--- src/rtl/mcm_pkg.sv ---
// Shared definitions for the constant-multiplier block family and its divider.
// Holds the divider FSM states, the default constant pair and quotient-range helpers.
package mcm_pkg;

    typedef enum logic [1:0] {
        IDLE = 2'd0,
        DIV  = 2'd1,
        FIX  = 2'd2,
        DONE = 2'd3
    } state_t;

    // Default constant, also used by the multiplier block generator.
    localparam longint CONST_DEFAULT   = 64'd86746874;
    localparam int     CONST_W_DEFAULT = 27;

    // Largest positive quotient and largest negative quotient magnitude for a qw-bit signed result.
    function automatic longint q_max_pos(input int qw);
        return (longint'(1) << (qw - 1)) - 1;
    endfunction

    function automatic longint q_max_neg_mag(input int qw);
        return longint'(1) << (qw - 1);
    endfunction

endpackage

--- src/rtl/mcm_const_div_step.sv ---
// One restoring-division step: shifts a bit into the partial remainder and
// subtracts the divisor when it fits.
module mcm_div_step #(
    parameter int CONST_W = 27
) (
    input  logic [CONST_W-1:0] r,
    input  logic               bit_in,
    input  logic [CONST_W-1:0] divisor,
    output logic [CONST_W-1:0] r_next,
    output logic               qbit
);

    logic [CONST_W:0] t;
    logic [CONST_W:0] diff;

    assign t      = {r, bit_in};
    assign diff   = t - {1'b0, divisor};
    assign qbit   = (t >= {1'b0, divisor});
    // The difference is below the divisor whenever the remainder was valid, so CONST_W bits suffice.
    assign r_next = qbit ? CONST_W'(diff) : CONST_W'(t);

endmodule

--- src/rtl/mcm_const_div.sv ---
// Recovers a signed multiplicand X from P = X*CONST by sequential restoring
// division, one quotient bit per cycle, with valid/ready handshakes on both sides.
module mcm_const_div
    import mcm_pkg::*;
#(
    parameter int     P_W     = 35,
    parameter int     Q_W     = 8,
    parameter int     CONST_W = CONST_W_DEFAULT,
    parameter longint CONST   = CONST_DEFAULT
) (
    input  logic                  clk,
    input  logic                  rst_n,
    input  logic                  in_valid,
    output logic                  in_ready,
    input  logic signed [P_W-1:0] P_in,
    output logic                  out_valid,
    input  logic                  out_ready,
    output logic signed [Q_W-1:0] Q_out,
    output logic signed [CONST_W:0] R_out,
    output logic                  exact,
    output logic                  ovf
);

    localparam int CNT_W = (Q_W > 2) ? $clog2(Q_W) : 1;
    localparam int CMP_W = (P_W > CONST_W + 1) ? P_W : CONST_W + 1;
    localparam logic [CONST_W-1:0] DIVISOR       = CONST_W'(CONST);
    localparam logic [Q_W-1:0]     Q_MAX_POS     = Q_W'(q_max_pos(Q_W));
    localparam logic [Q_W-1:0]     Q_MAX_NEG_MAG = Q_W'(q_max_neg_mag(Q_W));
    localparam logic [CNT_W-1:0]   CNT_START     = CNT_W'(Q_W - 1);

    state_t             state_reg, state_next;
    logic               sgn_reg;
    logic               pre_ovf_reg;
    logic [CONST_W-1:0] r_reg;
    logic [Q_W-1:0]     s_reg;
    logic [CNT_W-1:0]   cnt_reg;

    logic [P_W-1:0]     p_raw;
    logic [P_W-1:0]     mag;
    logic [P_W-1:0]     hi;
    logic               pre_ovf_in;
    logic [CONST_W-1:0] step_r;
    logic               step_q;
    logic               ovf_fix;
    logic [CONST_W:0]   r_ext;

    // Magnitude is taken as unsigned so the most-negative product needs no extra bit.
    assign p_raw      = P_in;
    assign mag        = p_raw[P_W-1] ? ((~p_raw) + {{(P_W-1){1'b0}}, 1'b1}) : p_raw;
    assign hi         = mag >> Q_W;
    assign pre_ovf_in = (CMP_W'(hi) >= CMP_W'(DIVISOR));

    assign in_ready = (state_reg == IDLE);

    mcm_div_step #(
        .CONST_W (CONST_W)
    ) u_step (
        .r       (r_reg),
        .bit_in  (s_reg[Q_W-1]),
        .divisor (DIVISOR),
        .r_next  (step_r),
        .qbit    (step_q)
    );

    assign ovf_fix = pre_ovf_reg
                   | (!sgn_reg && (s_reg > Q_MAX_POS))
                   | ( sgn_reg && (s_reg > Q_MAX_NEG_MAG));
    assign r_ext   = {1'b0, r_reg};

    always_ff @(posedge clk or negedge rst_n) begin
        if (!rst_n) begin
            state_reg <= IDLE;
        end else begin
            state_reg <= state_next;
        end
    end

    always_comb begin
        state_next = state_reg;
        case (state_reg)
            IDLE:    if (in_valid)           state_next = DIV;
            DIV:     if (cnt_reg == '0)      state_next = FIX;
            FIX:                             state_next = DONE;
            DONE:    if (out_ready)          state_next = IDLE;
            default:                         state_next = IDLE;
        endcase
    end

    always_ff @(posedge clk or negedge rst_n) begin
        if (!rst_n) begin
            sgn_reg     <= 1'b0;
            pre_ovf_reg <= 1'b0;
            r_reg       <= '0;
            s_reg       <= '0;
            cnt_reg     <= '0;
            out_valid   <= 1'b0;
            Q_out       <= '0;
            R_out       <= '0;
            exact       <= 1'b0;
            ovf         <= 1'b0;
        end else begin
            case (state_reg)
                IDLE: begin
                    if (in_valid) begin
                        sgn_reg     <= p_raw[P_W-1];
                        pre_ovf_reg <= pre_ovf_in;
                        r_reg       <= CONST_W'(hi);
                        s_reg       <= mag[Q_W-1:0];
                        cnt_reg     <= CNT_START;
                    end
                end
                DIV: begin
                    // Quotient bits replace dividend bits in the shift register as they are consumed.
                    r_reg   <= step_r;
                    s_reg   <= {s_reg[Q_W-2:0], step_q};
                    cnt_reg <= cnt_reg - 1'b1;
                end
                FIX: begin
                    out_valid <= 1'b1;
                    ovf       <= ovf_fix;
                    if (ovf_fix) begin
                        Q_out <= '0;
                        R_out <= '0;
                        exact <= 1'b0;
                    end else begin
                        Q_out <= sgn_reg ? ((~s_reg) + {{(Q_W-1){1'b0}}, 1'b1}) : s_reg;
                        R_out <= sgn_reg ? ((~r_ext) + {{CONST_W{1'b0}}, 1'b1}) : r_ext;
                        exact <= (r_reg == '0);
                    end
                end
                DONE: begin
                    if (out_ready) begin
                        out_valid <= 1'b0;
                    end
                end
                default: ;
            endcase
        end
    end

endmodule
--- config.mk ---
export PLATFORM = asap7
export DESIGN_NAME = mcm_const_div
export DESIGN_NICKNAME = d
export VERILOG_FILES = /design/src/rtl/mcm_pkg.sv /design/src/rtl/mcm_const_div_step.sv /design/src/rtl/mcm_const_div.sv
export SDC_FILE = /design/constraint.sdc
export NUM_CORES = 1
export LEC_CHECK = 0
export BUFFER_PORTS_ARGS = -buffer_cell BUFx2_ASAP7_75t_R
export CAP_MARGIN = 20
export CELL_PAD_IN_SITES_DETAIL_PLACEMENT = 0
export CELL_PAD_IN_SITES_GLOBAL_PLACEMENT = 1
export CORE_MARGIN = 1.2
export CORE_UTILIZATION = 37
export CORNER = BC
export CTS_CLUSTER_SIZE = 25
export DETAILED_ROUTE_END_ITERATION = 8
export PLACE_DENSITY = 0.76
export SLEW_MARGIN = 20
export SYNTH_ARGS = -nofsm -noshare
export SYNTH_HDL_FRONTEND = slang
export SYNTH_HIERARCHICAL = 1
export SYNTH_MINIMUM_KEEP_SIZE = 0
export SYNTH_SLANG_ARGS = --single-unit
--- constraint.sdc ---
# times in ps, capacitances in fF
create_clock -name clk -period 512 [get_ports clk]
set_input_delay 25.6 -clock clk [delete_from_list [all_inputs] [get_ports clk]]
set_output_delay 25.6 -clock clk [all_outputs]
set_load 2 [all_outputs]
Word-level counts from Yosys, hierarchy flattened
Index checks and enable logic that the tools add are counted.
- reduce and logical (&&, ||, !) cells: 12
- $lt $le $gt $ge: 4
- muxes and demuxes: 19
- add/sub/neg operators: 5
- eq/ne operators: 6
- bitwise operators: 5
- operators with widths (kind ; number):
    $mux W28 ; 2
    $mux W27 ; 2
    $pmux W27 S2 ; 1
    $add A35 B1 Y35 const B ; 1
    $mux W35 ; 1
    $not A35 Y35 ; 1
    $add A28 B1 Y28 const B ; 1
    $ge A28 B27 Y1 const B ; 1
    $not A27 Y28 ; 1
    $ge A27 B27 Y1 const B ; 1
    $logic_not A27 Y1 ; 1
    $sub A27 B27 Y27 const B ; 1
    $mux W8 ; 3
    $pmux W8 S2 ; 1
    $add A8 B1 Y8 const B ; 1
    $gt A8 B7 Y1 const B ; 1
    $gt A8 B8 Y1 const B ; 1
    $not A8 Y8 ; 1
    $pmux W2 S4 ; 1
    $mux W2 ; 3
    $ne A2 B2 Y1 const B ; 3
    $pmux W3 S2 ; 1
    $reduce_and A2 Y1 ; 3
    $eq A2 B2 Y1 const B ; 2
    12 further kinds ; 16
- bits in registers: 81
- output and inout bits: 40

Longest topological paths before layout
Gate-level depths: netlist (run 1).
- word-level depth: 5
- mapped depth: 19
- mapped depth without buffers: 17

Modules after synthesis
Netlist (run 1), hierarchy kept.
- modules (own cells, without submodules) (module ; cells each ; instances ; area each (um^2)):
    mcm_const_div ; 571 ; 1 ; 78.922
    mcm_div_step ; 372 ; 1 ; 43.128

Least setup slack after synthesis (run 1)
OpenSTA, ideal clock, no wires.
- path kind: register to register
- from: register r_reg[0]
- to: register r_reg[25]
- slack: 143.8 ps
- data arrival time: 363.0 ps
- data required time: 506.8 ps
- library setup time: 5.2 ps
- buffers on the path: 2
- stages on the path, launching flop included: 18
- cell sequence: DFFASRHQNx1 > INVx1 > INVx1 > FAx1 > MAJx2 > OA211x2 > OR3x2 > AO221x2 > NOR3x2 > OA31x2 > BUFx12f > INVx8 > BUFx12f > OA21x2 > XOR2x1 > AO21x1 > AO21x1 > OA21x2
- cells in the longest elaborated chain, start to end: 3
- RTL lines (element ; RTL line ; RTL):
    from (decl) ; mcm_const_div.sv:34 ; logic [CONST_W-1:0] r_reg;
    from (signal assigned) ; mcm_const_div.sv:107 ; r_reg <= CONST_W'(hi);
    from (signal assigned) ; mcm_const_div.sv:114 ; r_reg <= step_r;
    $sub A27 B27 Y27 or $ge A28 B27 Y1 (tied branches) ; mcm_const_div_step.sv:17, mcm_const_div_step.sv:18 ;
    $mux W27 (*) ; mcm_const_div_step.sv:20 ; assign r_next = qbit ? CONST_W'(diff) : CONST_W'(t);
    net step_r[25] ; mcm_const_div.sv:42 ; logic [CONST_W-1:0] step_r;
    $pmux W27 S2 (*) ; mcm_const_div.sv:102 ; case (state_reg)
Mark *: on every way through the listed nets, which the timed path passes. The rest lies on a longest branch.
A chain may end at the register's enable or synchronous reset.

Worst setup path after layout (run 1)
- from: register r_reg[0]
- to: register r_reg[25]
- cells in the longest elaborated chain, start to end: 3
- RTL lines (element ; RTL line ; RTL):
    $ge A28 B27 Y1 ; mcm_const_div_step.sv:18 ; assign qbit = (t >= {1'b0, divisor});
    net step_q ; mcm_const_div.sv:43 ; logic step_q;
    $mux W27 ; mcm_const_div_step.sv:20 ;
    net step_r[25] ; mcm_const_div.sv:42 ;
    $pmux W27 S2 ; mcm_const_div.sv:102 ;
The timed path passes the listed nets, and every way through them passes these cells.

==> out/qor.csv, run 1 <==
metric,value,unit
Placer Congestion,0.569,
Int Pwr,1.34,mW
clock transition at the registers of the reported paths,20,ps
core area,322,µm²
worst-path maximum fanout,20,
"Async S/R FF share, synth",1.00,
Seq cells post-synth,80,
final instance area,136,µm²
TritonCTS buffer count,9,
placed cell area,134,µm²
postcts setup bufs,0,
largest net degree at the start of global routing,68,
switch share,0.430,
area delta synth->final,11.6,%
post-route ant nets,0,
dpl cells,1259,
Synth top cells by count,"INVx1 (117), AO21x1 (81), DFFASRHQNx1 (80), XNOR2x2 (68), AND2x2 (63)",
Worst Setup End Kind,flop,
DR pass1 iterations,4,
total of max-cap violations,0,
first-pass GRT wire length,4360,µm
total I/O pin count,79,
top-count cell post-synth,INVx1,
number of global-route vias before repair,8125,
simple logic cell fraction of the synthesized area,0.222,
slowest cell on the critical path,DFFASRHQNx1,
Root Driver,BUFx4,
clock share of power,0.071,
nets,1181,
CP Launch Point,r_reg[0]$_DFFE_PN0P_,
Rows,66,
Reg2Reg Capture Point,r_reg[25]$_DFFE_PN0P_,
period utilization,0.814,
CP Cell Sequence,INVx1 -> INVx1 -> FAx1 -> MAJx2 -> OA211x2 -> OR3x2 -> AO221x2 -> NOR3x2 -> OA31x2 -> INVx8 -> OA21x2 -> XOR2x1 -> AO21x1 -> AO21x1 -> OA21x2,
Via density,7.26,
Clock Skews,3.23,ps
peak supply drop,0.00378,V
final hold vios,0,
Final Non-Filler Cells,1278,
largest family of logic cells by synthesized area,compound AO/OA/AOI/OAI gates,
Fmax,2400,MHz
Adder-Cell Fraction of Synth Area,0.0264,
layout cell share with drive strength beyond 1,0.332,
XOR/XNOR share of the synthesized area,0.146,
combinational group share of total power,0.712,
flop-to-flop setup slack,95,ps
Final WS setup,95.2,ps
Slew HR,0.434,
footprint of the multi-input gates,81.9,µm²
Die Y,20.6,µm
startpoint types,flop,
Net Switching,1.01,mW
Post-DP HPWL,2250,µm
die width,20.6,µm
n_diodes,0,
DRC violations left,0,
ranking of synthesized cells by area,"DFFASRHQNx1 (25%), XNOR2x2 (8.9%), AO21x1 (5.8%)",
H-tree depth,3,
Longest Clk Path Bufs,2,
status,"complete, no violations",
max reg flops,28,
Clock Latency Late Sink,49,ps
Unique masters post-synth,54,
Setup CP Type,flop to flop,
Initial Util,0.379,
pre-CTS setup slack,105,ps
total clock sinks,80,
drt first-iter violations,271,
Worst Hold Class,primary input to asynchronous set/reset pin,
average wire per standard cell,2.18,µm
post-synthesis compound-gate area fraction,0.277,
syn avg cell area,0.129,µm²
sequential share of power,0.216,
Worst R2R Start,r_reg[0]$_DFFE_PN0P_,
Worst path max stage delay,54,ps
Worst Reg-to-Reg Cells,15,
cell taking the most area after synthesis,DFFASRHQNx1,
unrepaired setup endpoints after global routing,no,
synthesized instance count,943,
Power Dens Cells,17300,nW/µm²
number of setup violations in the final report,0,
CTS tree,built,
total chip power,2.35,mW
Die Footprint,423,µm²
"Warnings, synthesis",33,
Mapped Area,122,µm²
DR vias,9280,
fin crit period,417,ps
Leak Pwr,74.8,nW
register area,30.3,µm²
aggregate global routing overflow,0,
Crit path required time,559,ps
Critical Path AT,464,ps
Main synth FF type,DFFASRHQNx1,
sequential area share after synthesis,0.248,
Port Buffers,78,
final core occ,0.423,
final hold slack,4.65,ps
Least-Margin Pin Slew,181,ps
fillers,1750,
total negative setup slack,0,ps
Max Slew Vio Count,0,
DRT Wirelength,2790,µm
Yosys top cell area share,0.248,
total track usage,0.0787,
[final cells by class]
type / count / share of cell area
Sequential cell: 80 / 0.223
Tie cell: 156 / 0.0501
Clock inverter: 3 / 0.00193
Inverter: 120 / 0.0395
Clock buffer: 13 / 0.0120
Multi-Input combinational cell: 691 / 0.601
Tap cell: 132 / 0.0283
Timing Repair Buffer: 83 / 0.0446
[worst max path at each step]
stage                            endpoint  cells past startpoint
floorplan           r_reg[25]$_DFFE_PN0P_                     17
global placement    r_reg[25]$_DFFE_PN0P_                     15
detailed placement  r_reg[25]$_DFFE_PN0P_                     15
CTS                 r_reg[25]$_DFFE_PN0P_                     15
global route        r_reg[25]$_DFFE_PN0P_                     15
finish              r_reg[25]$_DFFE_PN0P_                     15
[placed cells by master (no fill, tap or decap), types with 23 or more instances in the layout]
cell type	instances
OR4x1	33
AO21x1	81
XNOR2x2	68
DFFASRHQNx1	80
TIELOx1	33
OAI21x1	27
BUFx2	82
MAJx2	23
INVx1	117
NAND2x1	32
AND2x2	63
AO32x1	39
TIEHIx1	123
AND3x1	40
OR3x1	37
OA21x2	38
[power groups by stage]
stage / Clock (mW) / Combinational (mW) / Sequential, mW
final: 0.168 / 1.68 / 0.510
after global routing: 0.176 / 1.75 / 0.517
after CTS: 0.170 / 1.68 / 0.508
after detailed placement: 0 / 1.67 / 0.515
after global placement: 0 / 1.67 / 0.514
after floorplan: 0 / 1.55 / 0.473
[worst max-delay path, delay by kind of cell, from the launching register on]
family	cells	cell delay, ps
DFF	1	54
adders and majority gates	2	51
buffers and inverters	3	65
xor gates and xnor gates	1	17
AOI/OAI and AO/OA	7	167
and+or+nand+nor	2	42
[cell families after synthesis]
family                     after synthesis
buffers and inverters                  170
AOI/OAI and AO/OA                      283
DFF                                     80
xor gates and xnor gates               109
adders and majority gates               24
other                                    2
and+or+nand+nor                        275
[timing repair]
action	in CTS	in global routing
hold buffers	3	0
resized for setup	0	0
endpoints found under the hold margin	15	0
[metal layers]
metal | share of wire | wire [µm] | track usage
M2 | 0.41 | 1140 | 0.196
M3 | 0.49 | 1360 | 0.155
M6 | 0 | 0 | 0
M4 | 0.074 | 205 | 0.0113
M7 | 0 | 0 | 0
M5 | 0.028 | 79 | 0.0204
Note: power is estimated with default switching activity, not from simulation.
==> inputs of run 2 (changes only) <==
- clock period: 512 -> 410 ps (I/O delays scaled with it)
==> run 2 against run 1 <==
Compared with the run above: non-clock buffer count grew 20; critical endpoint is now r_reg[8]$_DFFE_PN0P_; cell area grew 1.4%; worst setup slack lost 76 ps; sequential power grew 20%; final cell count grew 1.6%; combinational power grew 30%; maximum frequency grew 6.7%; clock power grew 16%; power grew 27%.
==> out/qor.csv, run 2 (synthesis results as in run 1) <==
metric,value,unit,change
total negative setup slack,0,ps,unchanged
average wire per standard cell,2.28,µm,+4.5%
DR vias,9451,,+1.8%
"most common cell after layout, fill and taps aside",TIEHIx1,,
drt first-iter violations,207,,-24%
Fmax,2560,MHz,+6.7%
Max Slew Vio Count,0,,unchanged
core area,322,µm²,unchanged
post-route ant nets,0,,unchanged
Slew HR,0.194,,-0.240
die width,20.6,µm,unchanged
Worst Setup EP,r_reg[8]$_DFFE_PN0P_,,
Post-DP HPWL,2360,µm,+4.6%
TritonCTS buffer count,9,,unchanged
fillers,1708,,-2.4%
Longest Clk Path Bufs,2,,unchanged
Clock Skews,4.09,ps,+0.854 ps
Worst Hold Class,primary input to asynchronous set/reset pin,,
highest-count cells in the layout ignoring fill and taps,"TIEHIx1 (123), INVx1 (117), AO21x1 (81), BUFx2 (81), DFFASRHQNx1 (80)",,
Rows,66,,unchanged
Reg2Reg Capture Point,r_reg[8]$_DFFE_PN0P_,,
Critical Path AT,436,ps,-28 ps
Port Buffers,78,,unchanged
Worst Reg-to-Reg Cells,14,,-1
startpoint types,flop,,
total track usage,0.0822,,+0.00346
DR pass1 iterations,4,,unchanged
Via density,7.28,,+0.27%
Clock Latency Late Sink,50,ps,+2 ps
Worst Setup End Kind,flop,,
aggregate global routing overflow,0,,unchanged
GR Layer Usage M4,0.0116,,+0.000272
H-tree depth,3,,unchanged
Leak Pwr,75.9,nW,+1.5%
number of setup violations in the final report,0,,unchanged
nets,1201,,+1.7%
layout cell share with drive strength beyond 1,0.344,,+0.0115
Worst R2R Start,r_reg[0]$_DFFE_PN0P_,,
period utilization,0.953,,+0.139
dpl cells,1279,,+1.6%
area delta synth->final,13.2,%,
DRT Wirelength,2960,µm,+6.2%
largest net degree at the start of global routing,59,,-13%
number of global-route vias before repair,8260,,+1.7%
Setup CP Type,flop to flop,,
peak supply drop,0.00482,V,+27%
n_diodes,0,,unchanged
max reg flops,28,,unchanged
flop-to-flop setup slack,19,ps,-76 ps
status,"complete, no violations",,
total clock sinks,80,,unchanged
fin crit period,391,ps,-26.2 ps
clock transition at the registers of the reported paths,22,ps,+2 ps
Least-Margin Pin Slew,258,ps,+76.9 ps
Root Driver,BUFx4,,
total of max-cap violations,0,,unchanged
CP Launch Point,r_reg[0]$_DFFE_PN0P_,,
Die Y,20.6,µm,unchanged
busiest layer in global routing,M2,,
Die Footprint,423,µm²,unchanged
Placer Congestion,0.575,,+1.0%
Initial Util,0.379,,unchanged
Crit path required time,455,ps,-104 ps
Power Dens Cells,21700,nW/µm²,+25%
total I/O pin count,79,,unchanged
M3 GRT Util,0.167,,+0.0117
postcts setup bufs,0,,unchanged
unrepaired setup endpoints after global routing,no,,
DRC violations left,0,,unchanged
Final Non-Filler Cells,1298,,+1.6%
worst-path maximum fanout,20,,unchanged
CTS tree,built,,
final hold vios,0,,unchanged
first-pass GRT wire length,4510,µm,+3.4%
M2 global-route usage,0.204,,+0.00822
[run 2: per-stage QoR]
step           hold WS (ps)  instance area, µm²  worst slack, ps  utilization  power, mW
2_1_floorplan          3.60                 129             41.8            -       2.52
3_3_place_gp           38.7                 136             35.4        0.421       2.78
3_5_place_dp           39.1                 136             32.2        0.421       2.80
4_1_cts               0.220                 138             27.5        0.429       2.99
5_1_grt               0.488                 138             12.5        0.429       3.10
6_report               1.10                 138             19.5        0.429       2.99
[run 2: worst max-delay path, stage by stage, from the launching register on]
cell	delay [ps]
DFFASRHQNx1	55
INVx1	13
INVx1	16
FAx1	21
MAJx2	28
OA211x2	23
OR3x2	29
AO221x2	33
NOR3x2	12
OA31x2	40
INVx8	19
AND2x4	26
XNOR2x1	13
AO32x1	23
AO21x1	16
[run 2: final cells by class]
type	count	area [µm²]	area share
Sequential cell	80	30.3	0.219
Clock buffer	9	0.919	0.00665
Timing Repair Buffer	103	7.83	0.0567
Multi-Input combinational cell	691	81.9	0.592
Inverter	120	5.38	0.0389
Tap cell	132	3.85	0.0279
Clock inverter	7	1.18	0.00855
Tie cell	156	6.82	0.0494
[run 2: worst min path at each step]
stage | start | to | slack [ps] | cells after the start
after detailed placement | Q_out[0]$_DFFE_PN0P_ | Q_out[0]$_DFFE_PN0P_ | 39 | 1
after floorplan | rst_n | Q_out[0]$_DFFE_PN0P_ | 4 | 0
after global routing | P_in[14] | r_reg[6]$_DFFE_PN0P_ | 0.5 | 4
after CTS | P_in[14] | r_reg[6]$_DFFE_PN0P_ | 0.2 | 4
final | rst_n | r_reg[2]$_DFFE_PN0P_ | 1 | 1
after global placement | exact$_DFFE_PN0P_ | exact$_DFFE_PN0P_ | 39 | 1
[run 2: what timing repair did]
item | in CTS | in global routing
hold buffers | 3 | 0
hold endpoints to repair | 3 | 0
gates resized for setup | 0 | 0
[run 2: power by group]
group / internal [mW] / switching, mW
Sequential: 0.484 / 0.128
Combinational: 1.13 / 1.06
Clock: 0.0682 / 0.126
[run 2: per-layer routing]
metal  wire, µm  up-vias
M4          219       57
M5           66        0
M6            0        0
M3         1460      516
M1            -     3606
M7            0        -
M2         1210     5272
==> inputs of run 3 (changes only) <==
- clock period: 410 -> 380 ps (I/O delays scaled with it)
==> run 3 against run 2 <==
Compared with the run above: via count is 0.79% higher; sequential share of layout area hardly changed; highest routed layer unchanged; cell area is 0.15% higher; critical path type unchanged; worst hold slack worse by 2.2 ps; sequential cell count stayed put; critical endpoint is now r_reg[16]$_DFFE_PN0P_; non-clock buffer count is 10 higher; the run now ends with hold timing unresolved; register-to-register slack worse by 7 ps; first-iteration DRC count is 15% higher.
==> out/qor.csv, run 3 (synthesis results as in run 1) <==
metric,value,unit,change
status,"complete, but fails checks",,
failing checks,hold timing,,
total track usage,0.0830,,+0.000798
number of global-route vias before repair,8468,,+2.5%
Critical Path AT,414,ps,-22 ps
Post-DP HPWL,2370,µm,+0.40%
highest-count cells in the layout ignoring fill and taps,"TIEHIx1 (123), INVx1 (117), BUFx2 (83), AO21x1 (81), DFFASRHQNx1 (80)",,
post-route ant nets,0,,unchanged
worst-path maximum fanout,20,,unchanged
CTS resizes,0,,unchanged
Worst Reg-to-Reg Cells,14,,unchanged
average wire per standard cell,2.26,µm,-0.99%
TritonCTS buffer count,9,,unchanged
register area,30.3,µm²,unchanged
CP Launch Point,r_reg[0]$_DFFE_PN0P_,,
Placer Congestion,0.583,,+1.4%
Worst R2R Start,r_reg[0]$_DFFE_PN0P_,,
DR vias,9526,,+0.79%
final hold slack,-1.11,ps,-2.21 ps
flop-to-flop setup slack,12,ps,-7 ps
Levels on crit path,14,,unchanged
Port Buffers,78,,unchanged
Die Y,20.6,µm,unchanged
nets,1211,,+0.83%
layout cell share with drive strength beyond 1,0.349,,+0.00503
slowest cell on the critical path,DFFASRHQNx1,,
DRC violations left,0,,unchanged
Initial Util,0.379,,unchanged
die width,20.6,µm,unchanged
Setup CP Type,flop to flop,,
Power Dens Cells,23400,nW/µm²,+7.8%
"most common cell after layout, fill and taps aside",TIEHIx1,,
Leak Pwr,76.4,nW,+0.59%
Via density,7.29,,about the same
fin crit period,368,ps,-22.6 ps
Crit path max-delay family,compound AO/OA/AOI/OAI gates,,
period utilization,0.968,,+0.0158
n_diodes,0,,unchanged
DR pass1 iterations,5,,+1
number of setup violations in the final report,0,,unchanged
final core occ,0.429,,+0.000633
max reg flops,28,,unchanged
aggregate global routing overflow,0,,unchanged
startpoint types,flop,,
Longest Clk Path Bufs,2,,unchanged
clock transition at the registers of the reported paths,20,ps,-3 ps
area delta synth->final,13.4,%,
Crit path required time,426,ps,-30 ps
fillers,1723,,+0.88%
Slew HR,0.461,,+0.268
postcts setup bufs,0,,unchanged
Critical path buffers and inverters,3,,unchanged
Worst Hold Class,primary input to asynchronous set/reset pin,,
drt first-iter violations,239,,+15%
core area,322,µm²,unchanged
final hold vios,2,,+2
first-pass GRT wire length,4560,µm,+1.3%
total negative setup slack,0,ps,unchanged
Least-Margin Pin Slew,172,ps,-85.6 ps
Worst Setup End Kind,flop,,
largest net degree at the start of global routing,47,,-20%
DRT Wirelength,2950,µm,-0.30%
CTS tree,built,,
footprint of the multi-input gates,81.9,µm²,unchanged
total of max-cap violations,0,,unchanged
Rows,66,,unchanged
Worst path max stage delay,45,ps,-10 ps
total I/O pin count,79,,unchanged
Crit path top cell by count,INVx1,,
CP Cell Sequence,INVx1 -> INVx1 -> FAx1 -> MAJx2 -> OA211x2 -> OR3x2 -> AO221x2 -> NOR3x2 -> OA31x2 -> INVx8 -> AND2x4 -> XNOR2x1 -> AO32x1 -> AO21x1,,
peak supply drop,0.00535,V,+11%
Max Slew Vio Count,0,,unchanged
Clock Latency Late Sink,50,ps,about the same
total clock sinks,80,,unchanged
Die Footprint,423,µm²,unchanged
Fmax,2720,MHz,+6.1%
H-tree depth,3,,unchanged
Root Driver,BUFx4,,
unrepaired setup endpoints after global routing,no,,
Clock Skews,4.35,ps,+0.266 ps
==> run 3: cell types whose count changed in the layout (fill, tap and decap cells not counted), sizes merged <==
cell / change
CKINVDC: -2
BUF: +10
INV: +1
==> run 3: per-stage QoR <==
step | total power, mW | instance area, µm² | setup slack (ps) | instances
2_1_floorplan | 2.72 | 129 | 11.8 | 1097
3_3_place_gp | 3.03 | 137 | 18.6 | 1287
3_5_place_dp | 3.04 | 137 | 16.0 | 1287
4_1_cts | 3.23 | 138 | 12.6 | 1306
5_1_grt | 3.36 | 138 | 0.829 | 1307
6_report | 3.23 | 138 | 12.0 | 1307
==> run 3: final timing paths <==
kind                                    endpoint
max in group asynchronous   s_reg[4]$_DFFE_PN0P_
min in group clk            r_reg[2]$_DFFE_PN0P_
max reg2reg                r_reg[16]$_DFFE_PN0P_
max                        r_reg[16]$_DFFE_PN0P_
min                         r_reg[0]$_DFFE_PN0P_
min reg2reg                 Q_out[0]$_DFFE_PN0P_
==> run 3: final cells by class <==
| type | instances | share of cell area |
|---|---|---|
| Sequential cell | 80 | 0.219 |
| Clock buffer | 9 | 0.00664 |
| Inverter | 120 | 0.0389 |
| Multi-Input combinational cell | 691 | 0.592 |
| Timing Repair Buffer | 113 | 0.0627 |
| Clock inverter | 6 | 0.00390 |
| Tap cell | 132 | 0.0278 |
| Tie cell | 156 | 0.0493 |
==> run 3: repair_timing <==
| action | 4_1_cts | 5_1_grt |
|---|---|---|
| setup endpoints to repair | 0 | 1 |
| hold endpoints to repair | 37 | 1 |
| hold buffers | 4 | 1 |
==> run 3: layer usage <==
| metal | track usage | up-vias | wire length [µm] |
|---|---|---|---|
| M1 | - | 3630 | - |
| M2 | 0.206 | 5358 | 1230 |
| M3 | 0.166 | 478 | 1430 |
| M4 | 0.0125 | 60 | 220 |
| M5 | 0.0171 | 0 | 69 |
| M6 | 0 | 0 | 0 |
| M7 | 0 | - | 0 |
==> run 3: where the power goes <==
part	leakage (nW)	total [mW]	internal [mW]	switching (mW)
Clock	1.09	0.193	0.0674	0.125
Combinational	66.2	2.40	1.24	1.17
Sequential	9.04	0.639	0.522	0.117
